**config.mk**
```make
export PLATFORM = asap7
export DESIGN_NAME = execute_stage
export DESIGN_NICKNAME = d
export VERILOG_FILES = /design/src/rtl/alu_pkg.sv /design/src/rtl/alu.sv /design/src/rtl/execute_stage.sv
export SDC_FILE = /design/constraint.sdc
export NUM_CORES = 1
export LEC_CHECK = 0
export BUFFER_PORTS_ARGS = -buffer_cell BUFx2_ASAP7_75t_R
export CAP_MARGIN = 20
export CELL_PAD_IN_SITES_DETAIL_PLACEMENT = 0
export CELL_PAD_IN_SITES_GLOBAL_PLACEMENT = 1
export CORE_MARGIN = 1
export CORE_UTILIZATION = 32
export CORNER = BC
export DETAILED_ROUTE_END_ITERATION = 16
export GPL_TIMING_DRIVEN = 1
export PLACE_DENSITY = 0.61
export SYNTH_ARGS = -nofsm -noshare
export SYNTH_HDL_FRONTEND = slang
export SYNTH_SLANG_ARGS = --single-unit
```
**constraint.sdc**
```tcl
# times in ps, capacitances in fF
create_clock -name clk -period 830 [get_ports clk]
set_clock_uncertainty 15 [all_clocks]
set_input_delay 249 -clock clk [delete_from_list [all_inputs] [get_ports clk]]
set_output_delay 249 -clock clk [all_outputs]
set_load 5 [all_outputs]
```
**src/rtl/alu_pkg.sv**
```systemverilog
// rtl/alu_pkg.sv - ALU operation encodings shared by the execute stage and ALU decoder
package alu_pkg;

  localparam int ALU_CTRL_W = 4;

  localparam logic [ALU_CTRL_W-1:0] ALU_AND  = 4'b0000;
  localparam logic [ALU_CTRL_W-1:0] ALU_OR   = 4'b0001;
  localparam logic [ALU_CTRL_W-1:0] ALU_ADD  = 4'b0010;
  localparam logic [ALU_CTRL_W-1:0] ALU_SUB  = 4'b0110;
  localparam logic [ALU_CTRL_W-1:0] ALU_PASS = 4'b0111;
  localparam logic [ALU_CTRL_W-1:0] ALU_NOR  = 4'b1100;

  // Branch offsets are in instruction words; this converts them to bytes.
  localparam int BRANCH_SHIFT = 2;

endpackage

```
**src/rtl/alu.sv**
```systemverilog
// rtl/alu.sv - combinational ALU: operation select and zero detect
module alu
  import alu_pkg::*;
#(
  parameter int N = 64
) (
  input  logic [N-1:0]          a,
  input  logic [N-1:0]          b,
  input  logic [ALU_CTRL_W-1:0] alu_control,
  output logic [N-1:0]          result,
  output logic                  zero
);

  // Undefined codes yield 0, which deliberately reports zero=1.
  always_comb begin
    result = '0;
    case (alu_control)
      ALU_AND:  result = a & b;
      ALU_OR:   result = a | b;
      ALU_ADD:  result = a + b;
      ALU_SUB:  result = a - b;
      ALU_PASS: result = b;
      ALU_NOR:  result = ~(a | b);
      default:  result = '0;
    endcase
  end

  assign zero = (result == '0);

endmodule

```
**src/rtl/execute_stage.sv**
```systemverilog
// rtl/execute_stage.sv - pipeline execute stage: operand mux, ALU, branch target, output register
module execute_stage
  import alu_pkg::*;
#(
  parameter int N = 64
) (
  input  logic                  clk,
  input  logic                  reset,
  input  logic                  AluSrc,
  input  logic [ALU_CTRL_W-1:0] AluControl,
  input  logic [N-1:0]          PC_E,
  input  logic [N-1:0]          signImm_E,
  input  logic [N-1:0]          readData1_E,
  input  logic [N-1:0]          readData2_E,
  output logic [N-1:0]          PCBranch_E,
  output logic [N-1:0]          aluResult_E,
  output logic [N-1:0]          writeData_E,
  output logic                  zero_E
);

  logic [N-1:0] src_b;
  logic [N-1:0] branch_target;
  logic [N-1:0] alu_result;
  logic         alu_zero;

  assign src_b         = AluSrc ? signImm_E : readData2_E;
  assign branch_target = PC_E + (signImm_E << BRANCH_SHIFT);

  alu #(.N(N)) u_alu (
    .a           (readData1_E),
    .b           (src_b),
    .alu_control (AluControl),
    .result      (alu_result),
    .zero        (alu_zero)
  );

  always_ff @(posedge clk) begin
    if (!reset) begin
      PCBranch_E  <= '0;
      aluResult_E <= '0;
      writeData_E <= '0;
      zero_E      <= 1'b0;
    end else begin
      PCBranch_E  <= branch_target;
      aluResult_E <= alu_result;
      writeData_E <= readData2_E;
      zero_E      <= alu_zero;
    end
  end

endmodule

```
## Yosys cells after proc, flatten, opt, wreduce, memory -nomap -nowiden

Cells that the tools add are included.

| operators by class | value |
|---|---|
| add/sub/neg operators | 3 |
| multipliers | 0 |
| divide/modulo/power cells | 0 |
| $lt $le $gt $ge | 0 |
| equal/unequal tests | 5 |
| shift-type cells | 0 |
| mux-type cells | 2 |
| bitwise gates (word level) | 3 |
| reduce and logical (&&, ||, !) cells | 2 |

Operators by type and width:

| kind | number |
|---|---|
| 64-bit case mux with 6 select lines | 1 |
| 64-bit adder | 2 |
| 64-bit bitwise AND | 1 |
| 64-bit logical NOT | 1 |
| 64-bit two-way mux | 1 |
| 64-bit NOT | 1 |
| 64-bit bitwise OR | 1 |
| 64-bit subtractor | 1 |
| 4-bit by 3-bit == test with 1-bit output (second input constant) | 2 |
| 4-bit by 1-bit == test with 1-bit output (second input constant) | 1 |
| 4-bit by 2-bit == test with 1-bit output (second input constant) | 1 |
| 4-bit == test (second input constant) | 1 |
| 4-bit logical NOT | 1 |

| word-level totals | value |
|---|---|
| register bits | 193 |
| bits in latches | 0 |
| RAM bits | 0 |
| ROM bits | 0 |
| input bits | 263 |
| output and inout port bits | 193 |
| logic and storage cells | 19 |
| memories | 0 |

## Longest topological paths before layout

Gate-level depths: netlist (run 1).

| logic depth | value |
|---|---|
| depth after elaboration | 5 |
| mapped depth | 23 |
| gate-level depth less buffers | 20 |

## Cells and area by module

A second synthesis (run 1) with hierarchy kept.

| unflattened totals | value |
|---|---|
| cells, all modules | 3,199 |
| area, all modules | 365.768 um2 |

Modules (own cells, without submodules):

| module | instances | cells each | area an instance (um2) | sequential area each (um2) |
|---|---|---|---|---|
| alu | 1 | 1,764 | 192.456 | 0.000 |
| execute_stage | 1 | 1,435 | 173.312 | 56.279 |

## Least setup slack after synthesis (run 1)

Ideal clock, no wire load.

| path | value |
|---|---|
| path kind | input port to flip-flop |
| start point | input port AluSrc |
| end point | register zero_E |
| setup time | 15.4 ps |
| data arrival time | 704.0 ps |
| required time | 799.6 ps |
| setup slack | 95.6 ps |
| cell stages on the path | 21 |
| path buffers | 3 |
| cells stage by stage | BUFx12f BUFx6f AND2x2 AO21x1 BUFx2 OR4x1 OR5x1 AND2x2 XNOR2x2 XNOR2x2 AND4x2 NAND2x1 AO211x2 OA211x2 OA21x2 XNOR2x1 AO222x2 INVx1 AND5x1 AND5x1 AND4x2 |

| between the ends | value |
|---|---|
| word-level cells in the longest chain between the ends | 5 |
| elaborated cells on any way between the ends | 8 |
| those cells by class | add/sub: 2; mux: 2; bitwise: 3; reduce/logical: 1 |

Ends and longest elaborated chain:

| what | RTL line | source |
|---|---|---|
| start, declared | execute_stage.sv:9 | `input logic AluSrc,` |
| 64-bit two-way mux * | execute_stage.sv:26 | `assign src_b = AluSrc ? signImm_E : readData2_E;` |
| parallel branches: the longest is 2 deep, another holds 64-bit subtractor | -- |  |
| 64-bit case mux with 6 select lines * | alu.sv:17 | `case (alu_control)` |
| 64-bit logical NOT * | alu.sv:28 | `assign zero = (result == '0);` |
| end signal, assigned | execute_stage.sv:47 | `zero_E <= alu_zero;` |
| end, declared | execute_stage.sv:18 | `output logic zero_E` |

Every way passes the cells marked *.
A chain may end at the register's enable or synchronous reset.

## Worst setup path after layout (run 1)

Same ends and word-level chain as after synthesis.

==> results by group, run 1 <==
Run status
  • Status: finished, final reports clean

Clock network
  • CTS root buffer: BUFx8
  • Hold buffers post-CTS: 0
  • Longest Clk Path Bufs: 2
  • Total CTS buffers: 17
  • CTS sink cnt: 193
  • H-tree Lvls: 4
  • CTS resizes: 0
  • Worst-path clk slew: 17 ps
  • CTS tree: done
  • Post-CTS Setup Inserts: 0

Synthesis
  • Seq/Total Area, Yosys: 0.168
  • Mapped Avg Cell Area: 0.116 um2
  • Post-Syn Instances: 2878
  • Ys async rst share: 0
  • Mapped cell area: 335 um2
  • Synth top area share: 0.168
  • Ys Warns: 1
  • Synth area leader: DFFHQNx1
  • Synth Net Count: 3142
  • Synth area leaders: DFFHQNx1, AND2x2, XOR2x2, MAJx2, AO21x1
  • Unique masters post-synth: 55
  • Number of synthesized register bits: 193
  • Synth Flop Type: DFFHQNx1

Timing
  • Slew Limit Fails: 0
  • Worst Max-Slew Pin Slew: 223 ps
  • Minimum clock period: 765 ps
  • Unrepaired setup endpoints after global routing: no
  • Headroom to the max-slew limit: 0.302
  • Setup TNS: 0 ps
  • Final period util: 0.921
  • Final setup viols: 0
  • Final number of hold-violating endpoints: 0
  • Fmax achieved: 1310 MHz

Routing
  • Final wirelength: 12100 um
  • Post-DRT Antenna Nets: 0
  • Via count: 29000
  • DRC: 0
  • WL/cell: 3.37 um
  • Vias per cell: 8.09
  • DRT iter0 DRCs: 564
  • DR pass1 iterations: 4

Placed design
  • Port Buffers: 455
  • Post-DP HPWL: 10200 um
  • Gpl congestion: 0.609

Setup path
  • Worst endpoint required time: 867 ps
  • Startpoint Class: primary input
  • CP endpoint kind: flop
  • CP Max Fanout: 23
  • Crit path DAT: 802 ps
  • Crit path kind: primary input to flop

Die
  • Rows: 119
  • DIE AREA: 0.00118 mm2
  • Area of the core: 0.00104 mm2
  • Chip Height: 34.3 um
  • Initial Util: 0.322
  • Ports: 456
  • Chip Width: 34.3 um

GRT
  • Total congestion overflow: 0
  • First-pass GRT wire length: 17000 um
  • Largest net degree at the start of global routing: 78
  • Number of global-route vias before repair: 26400
  • Total track usage: 0.119

Cells and area
  • Area Overhead vs Synth: 13.2%
  • Share of layout cells above drive strength 1: 0.527
  • Nets: 3537
  • Fill cells: 5427
  • # diodes: 0
  • Core Util, Final: 0.365

Power and ir drop
  • Leak: 269 nW
  • Pwr/cell area: 4230 mW/mm2
  • VDD IR max: 1880 uV

Hold path
  • Hold Crit Class: primary input to flop

Flow run
  • Max Cap Viol: 0
==> logic make-up after synthesis <==
logic type	Yosys count	synth area share
compound gates	715	0.251
xor+xnor	288	0.138
fa+ha+maj	178	0.0700
buf+inv	419	0.0720
flops	193	0.168
simple gates	1085	0.300
==> per-stage QoR <==
step	setup WS (ps)	power [mW]	area (um2)	cells	hold slack, ps
after floorplan	95.6	1.04	335	2878	236
after global placement	12.2	1.21	371	3552	248
after detailed placement	6.69	1.21	371	3552	248
after CTS	78.9	1.61	379	3584	164
after global routing	60.0	1.65	379	3584	167
final	65.3	1.60	379	3584	172
==> routing by layer <==
| metal | vias to the layer above | track usage | share of wire | wire length, um |
|---|---|---|---|---|
| M1 | 10800 | - | - | - |
| M2 | 16000 | 0.250 | 0.37 | 4420 |
| M3 | 1817 | 0.247 | 0.49 | 5870 |
| M4 | 373 | 0.0435 | 0.097 | 1180 |
| M5 | 4 | 0.0401 | 0.051 | 612 |
| M6 | 0 | 0 | 0 | 0 |
| M7 | - | 0 | 0 | 0 |
==> cell usage after synthesis, drive strengths merged (29+ instances only) <==
cell type and count:
XOR2 163, AOI21 70, OR3 97, AO22 92, AND3 101, OR5 29
MAJ 177, OA211 40, OAI21 30, XNOR2 125, NOR2 132, OR4 53
AO221 33, INV 272, OR2 50, AND4 38, NAND2 71, OA21 85
DFFHQN 193, AND2 465, AO21 261, BUF 147
==> path summary, 6_finish.rpt <==
| check | start | end | slack, ps | depth (start not counted) |
|---|---|---|---|---|
| worst max-delay path | AluSrc | zero_E | 65 | 21 |
| worst min-delay path | PC_E[1] | PCBranch_E[1] | 172 | 2 |
==> worst max-delay path, cell delays in order <==
cell	delay, ps
BUFx2	24
BUFx6f	29
AND2x2	22
AO21x1	20
OR5x1	52
BUFx3	27
OA31x2	18
XNOR2x2	26
XNOR2x2	32
AND2x2	17
AO21x1	25
OR4x1	34
AO221x1	32
AO221x1	29
AND3x1	15
AOI211x1	12
XNOR2x2	27
AOI21x1	11
AND5x1	31
AND5x1	31
AND4x2	25
==> area by class of cell <==
class	instances	area, um2	area share
Sequential cell	193	56.3	0.149
Clock buffer	21	6.17	0.0163
Multi-Input combinational cell	2266	254	0.671
Inverter	272	11.9	0.0315
Clock inverter	11	1.84	0.00485
Tap cell	298	8.69	0.0229
Timing Repair Buffer	523	39.7	0.105
==> where the power goes <==
part           switching [mW]  internal (mW)  leakage, nW  total, mW
clock                   0.175          0.227         7.27      0.401
combinational           0.406          0.395          231      0.801
sequential            0.00911          0.389         31.1      0.398
==> sequential cells by signal (all words and copies together) (netlist names) <==
name	cells
zero_E	1
aluResult_E	64
PCBranch_E	64
writeData_E	64
==> cell usage in the layout, fill, tap and decap left out, drive strengths merged, types with 20 or more instances in the layout <==
master | synthesis | final
AO22 | 92 | 92
OA21 | 85 | 85
AND3 | 101 | 101
XNOR2 | 125 | 125
AO221 | 33 | 33
MAJ | 177 | 177
OAI21 | 30 | 30
AO21 | 261 | 261
OR5 | 29 | 29
AND2 | 465 | 465
NAND2 | 71 | 71
AND5 | 20 | 20
AND4 | 38 | 38
BUF | 147 | 544
DFFHQN | 193 | 193
NOR2 | 132 | 132
INV | 272 | 280
XOR2 | 163 | 163
OA211 | 40 | 40
OR3 | 97 | 97
AOI21 | 70 | 70
OR4 | 53 | 53
OR2 | 50 | 50
Power figures use the tool's default switching activity.
==> run 2, diff against run 1 <==
--- a/config.mk
+++ b/config.mk
@@ -9,6 +9,7 @@
 export CAP_MARGIN = 20
 export CELL_PAD_IN_SITES_DETAIL_PLACEMENT = 0
 export CELL_PAD_IN_SITES_GLOBAL_PLACEMENT = 1
+export CORE_ASPECT_RATIO = 1.25
 export CORE_MARGIN = 1
 export CORE_UTILIZATION = 32
 export CORNER = BC
==> run 2 against run 1 <==
Compared with the run above:
- setup slack gained 7.7 ps
- sequential power is essentially flat
- non-clock buffer count is the same
- clock-buffer cell count shrank 3
- largest power group unchanged
- critical path depth is the same
- routed wire length shrank 1.4%
- combinational power is essentially flat
- first-iteration DRC count shrank 1.2%
==> results by group, run 2 (synthesis gave the netlist of run 1 again) <==
Cells and area
  • Most frequent cells in the layout: AND2x2, BUFx2, INVx1
  • Share of layout cells above drive strength 1: 0.527
  • Commonest non-fill, non-tap cell in the layout: AND2x2
  • Area Overhead vs Synth: 14.1%
  • # diodes: 0
  • Nets: 3537
  • Top flop regs: PCBranch_E (64), aluResult_E (64), writeData_E (64)
  • Fill cells: 5291

Die
  • Chip Height: 38.1 um
  • Chip Width: 30.9 um
  • DIE AREA: 0.00118 mm2
  • Ports: 456
  • Area of the core: 0.00104 mm2
  • Initial Util: 0.322
  • Rows: 133

Setup path
  • CP Max Fanout: 19
  • CP endpoint kind: flop
  • Startpoint Class: primary input
  • Crit path DAT: 795 ps
  • Crit path kind: primary input to flop
  • Crit-path slowest cell: OR4x1
  • CP cell instances: BUFx2 > BUFx6f > BUFx6f > NOR3x1 > AOI21x1 > OR4x1 > OR5x1 > AND5x1 > OA211x2 > AND4x1 > OA211x2 > OR4x1 > AO221x1 > AO221x1 > AND3x1 > AOI211x1 > XNOR2x2 > AOI21x1 > AND5x1 > AND5x1 > AND4x2
  • Crit path largest cell delay: 54 ps
  • Worst endpoint required time: 868 ps
  • CP dominant cell by count: AND5x1

Timing
  • Final setup viols: 0
  • Worst setup slack after layout: 72.9 ps
  • Minimum clock period: 757 ps
  • Final period util: 0.912
  • Fmax achieved: 1320 MHz
  • Worst Max-Slew Pin Slew: 176 ps
  • Slew Limit Fails: 0
  • Headroom to the max-slew limit: 0.450
  • Final number of hold-violating endpoints: 0
  • Unrepaired setup endpoints after global routing: no
  • Setup TNS: 0 ps

Placed design
  • Post-DP HPWL: 10000 um
  • Port Buffers: 455
  • Gpl congestion: 0.627
  • Place WS: 14.2 ps

Clock network
  • CTS resizes: 0
  • CTS sink cnt: 193
  • CTS tree: done
  • Longest Clk Path Bufs: 2
  • Worst-path clk slew: 14 ps
  • Total CTS buffers: 17
  • H-tree Lvls: 4
  • Post-CTS Setup Inserts: 0
  • CTS root buffer: BUFx8
  • Hold buffers post-CTS: 0

Routing
  • DRT iter0 DRCs: 557
  • DRC: 0
  • WL/cell: 3.29 um
  • Final wirelength: 11900 um
  • Post-DRT Antenna Nets: 0
  • Vias per cell: 7.96
  • DR pass1 iterations: 4
  • Via count: 28800

GRT
  • Total congestion overflow: 0
  • Largest net degree at the start of global routing: 128
  • Number of global-route vias before repair: 26500
  • Total track usage: 0.118
  • First-pass GRT wire length: 16600 um

Power and ir drop
  • Pwr/cell area: 4230 mW/mm2
  • VDD IR max: 2290 uV
  • Switching pwr: 0.604 mW
  • Clock power frac: 0.259
  • Comb power frac: 0.495
  • Sw frac: 0.374
  • Power Internal: 1.01 mW
  • Leak: 270 nW
  • Seq pwr share: 0.246

Hold path
  • Hold path endpoint: PCBranch_E[0]
  • Hold depth: 2
  • Hold Crit Class: primary input to flop
  • Hold Path Origin: PC_E[0]

Flow run
  • Max Cap Viol: 0

Run status
  • Status: finished, final reports clean
-- run 2: worst max-delay path: cells and delay by family --
| kind | cells | cell delay (ps) |
|---|---|---|
| buffers and inverters | 3 | 69 |
| AO/OA/AOI/OAI | 7 | 152 |
| AND/OR/NAND/NOR | 10 | 286 |
| XOR/XNOR | 1 | 27 |
-- run 2: area by class of cell --
| class | instances | area, um2 | share of cell area |
|---|---|---|---|
| multi-input cells | 2266 | 254 | 0.666 |
| flip-flops and latches | 193 | 56.3 | 0.147 |
| repair buffers | 523 | 40.1 | 0.105 |
| inverters | 272 | 11.9 | 0.0312 |
| well taps | 333 | 9.71 | 0.0254 |
| clock buffers | 18 | 5.74 | 0.0150 |
| clock inverters | 14 | 3.88 | 0.0102 |
-- run 2: power by group through the flow --
stage | combinational (mW) | clock (mW) | sequential, mW
finish | 0.798 | 0.418 | 0.397
global route | 0.826 | 0.439 | 0.398
CTS | 0.800 | 0.429 | 0.398
detailed placement | 0.798 | 0 | 0.408
global placement | 0.797 | 0 | 0.408
floorplan | 0.637 | 0 | 0.407
-- run 2: through the flow --
stage	power, mW	util	hold WS, ps	area [um2]	cells
after detailed placement	1.21	0.358	248	372	3586
after floorplan	1.04	-	236	335	2878
after global placement	1.20	0.358	248	372	3586
after CTS	1.63	0.368	166	381	3618
final	1.61	0.368	169	382	3619
after global routing	1.66	0.368	164	382	3619
-- run 2: per-layer routing --
| layer | track usage | up-vias | wire length (um) |
|---|---|---|---|
| M5 | 0.0399 | 2 | 604 |
| M2 | 0.222 | 16000 | 3950 |
| M1 | - | 10800 | - |
| M3 | 0.264 | 1709 | 6200 |
| M4 | 0.0453 | 337 | 1150 |
| M7 | 0 | - | 0 |
| M6 | 0 | 0 | 0 |
-- run 2: worst max-delay path by stage --
stage               startpoint  endpoint  slack (ps)
finish                  AluSrc    zero_E          73
global route            AluSrc    zero_E          67
CTS                     AluSrc    zero_E          96
global placement        AluSrc    zero_E          20
detailed placement      AluSrc    zero_E          14
floorplan               AluSrc    zero_E          96
==> run 3, diff against run 2 <==
--- a/config.mk
+++ b/config.mk
@@ -5,6 +5,7 @@
 export SDC_FILE = /design/constraint.sdc
 export NUM_CORES = 1
 export LEC_CHECK = 0
+export ABC_AREA = 1
 export BUFFER_PORTS_ARGS = -buffer_cell BUFx2_ASAP7_75t_R
 export CAP_MARGIN = 20
 export CELL_PAD_IN_SITES_DETAIL_PLACEMENT = 0
==> run 3 against run 2 <==
Compared with the run above:
- non-clock buffer count fell by 25
- synthesized cell count rose by 33%
- fmax rose by 2.4%
- sequential cell count did not move
- area after synthesis rose by 18%
- clock power rose by 3%
- core utilization fell by 0.56 points
- via count rose by 16%
- critical endpoint unchanged
==> results by group, run 3 <==
Setup path
  • CP endpoint kind: flop
  • Crit path kind: primary input to flop
  • Worst path top cell family by delay: simple AND/OR/NAND/NOR gates
  • CP dominant cell by count: NOR2x1
  • Crit-path slowest cell: BUFx3
  • Buf+Inv Stages, Crit Path: 3
  • CP Max Fanout: 18
  • Crit path largest cell delay: 36 ps
  • Startpoint Class: primary input
  • Worst endpoint required time: 873 ps
  • Crit path DAT: 783 ps

Cells and area
  • Nets: 4519
  • Sequential Area: 56.3 um2
  • Share of layout cells above drive strength 1: 0.288
  • Area Overhead vs Synth: 12.6%
  • Top flop regs: PCBranch_E (64), aluResult_E (64), writeData_E (64)
  • Most frequent cells in the layout: INVx1, NAND2x1, NOR2x1
  • Commonest non-fill, non-tap cell in the layout: INVx1
  • Fin cells: 4631
  • Multi-input logic area: 305 um2
  • Fill cells: 6869
  • # diodes: 0

Flow run
  • Max Cap Viol: 0

Placed design
  • Post-DP HPWL: 12700 um
  • Port Buffers: 455
  • Gpl congestion: 0.647
  • DP Cell Count: 4598

Routing
  • DRT iter0 DRCs: 367
  • Final wirelength: 14300 um
  • DR pass1 iterations: 5
  • Vias per cell: 7.20
  • DRC: 0
  • WL/cell: 3.08 um
  • Via count: 33300
  • Post-DRT Antenna Nets: 0

Synthesis
  • Ys Warns: 1
  • Simple-gate share of the synthesized area: 0.391
  • Synth area leader: DFFHQNx1
  • Largest family of logic cells by synthesized area: simple AND/OR/NAND/NOR gates
  • Top-count cell post-synth: INVx1
  • Ys async rst share: 0
  • Post-synthesis compound-gate area fraction: 0.323
  • XOR/XNOR Fraction of Synth Area: 0.0534
  • Synth top area share: 0.142
  • Mapped Avg Cell Area: 0.104 um2
  • Top cells by count, synth: INVx1, NAND2x1, NOR2x1, AOI21x1, OAI21x1
  • Seq/Total Area, Yosys: 0.142
  • Synth Flop Type: DFFHQNx1
  • Unique masters post-synth: 39
  • Mapped cell area: 396 um2
  • Synth Net Count: 4090
  • Post-Syn Instances: 3826
  • Adder-cell share of the synthesized area: 0.00250
  • Number of synthesized register bits: 193
  • Synth area leaders: DFFHQNx1, NAND2x1, AOI21x1, NOR2x1, OAI21x1

Clock network
  • Post-CTS Setup Inserts: 0
  • CTS resizes: 0
  • H-tree Lvls: 4
  • Worst-path clk slew: 13 ps
  • CTS sink cnt: 193
  • Hold buffers post-CTS: 0
  • CTS tree: done
  • Longest Clk Path Bufs: 2
  • Total CTS buffers: 17
  • CTS root buffer: BUFx8

GRT
  • Largest net degree at the start of global routing: 71
  • Total track usage: 0.123
  • First-pass GRT wire length: 19800 um
  • Total congestion overflow: 0
  • Number of global-route vias before repair: 30400

Timing
  • Worst Max-Slew Pin Slew: 185 ps
  • Fmax achieved: 1350 MHz
  • Final setup viols: 0
  • Final number of hold-violating endpoints: 0
  • Headroom to the max-slew limit: 0.421
  • Setup TNS: 0 ps
  • Unrepaired setup endpoints after global routing: no
  • Final period util: 0.891
  • Minimum clock period: 739 ps
  • Slew Limit Fails: 0

Die
  • Chip Width: 33.5 um
  • DIE AREA: 0.00138 mm2
  • Ports: 456
  • Initial Util: 0.322
  • Chip Height: 41.3 um
  • Area of the core: 0.00123 mm2
  • Rows: 145

Power and ir drop
  • Pwr/cell area: 3820 mW/mm2
  • Leak: 273 nW
  • VDD IR max: 2070 uV

Hold path
  • Hold Crit Class: primary input to flop

Run status
  • Status: finished, final reports clean
==> run 3: cell count changes in the layout (fill, tap and decap cells not counted), moves of 149 or more <==
cell / before / now
INVx1: 271 / 600
AND2x2: 463 / 314
NAND2x1: 70 / 572
OAI21x1: 30 / 339
AOI21x1: 70 / 412
NOR2x1: 131 / 535
MAJx2: 177 / 6
==> run 3: cell families after synthesis <==
kind of cell,Yosys count
compound gates,1151
xor+xnor,132
fa+ha+maj,7
buf+inv,700
flops,193
simple gates,1643
==> run 3: per-stage QoR <==
stage	util	area, um2	hold slack (ps)	worst slack, ps	power [mW]
after floorplan	-	396	236	129	1.11
after global placement	0.355	436	248	33.4	1.29
after detailed placement	0.355	436	248	36.0	1.29
after CTS	0.362	446	160	116	1.72
after global routing	0.362	446	166	85.1	1.77
final	0.362	446	174	90.7	1.70
==> run 3: cell type report <==
class,instances,share of cell area
clock inverters,12,0.00644
flip-flops and latches,193,0.126
clock buffers,20,0.0141
well taps,363,0.0237
inverters,612,0.0605
repair buffers,498,0.0845
multi-input cells,2933,0.685
==> run 3: power by group <==
group          leakage [nW]  internal [mW]  switching, mW
combinational           235          0.324          0.556
sequential             30.9          0.387        0.00868
clock                  7.87          0.239          0.190
total                   273          0.950          0.755
==> run 3: final timing paths <==
check  depth (start not counted)              end  slack, ps            start
max                           27           zero_E         91           AluSrc
min                            2  writeData_E[53]        174  readData2_E[53]
==> run 3: layer usage <==
layer / vias to the layer above / global-route usage / wire length, um
M4: 297 / 0.0449 / 1260
M7: - / 0.00124 / 22
M6: 4 / 0 / 1
M2: 18400 / 0.244 / 5040
M3: 1604 / 0.271 / 7430
M1: 13000 / - / -
M5: 6 / 0.0314 / 515
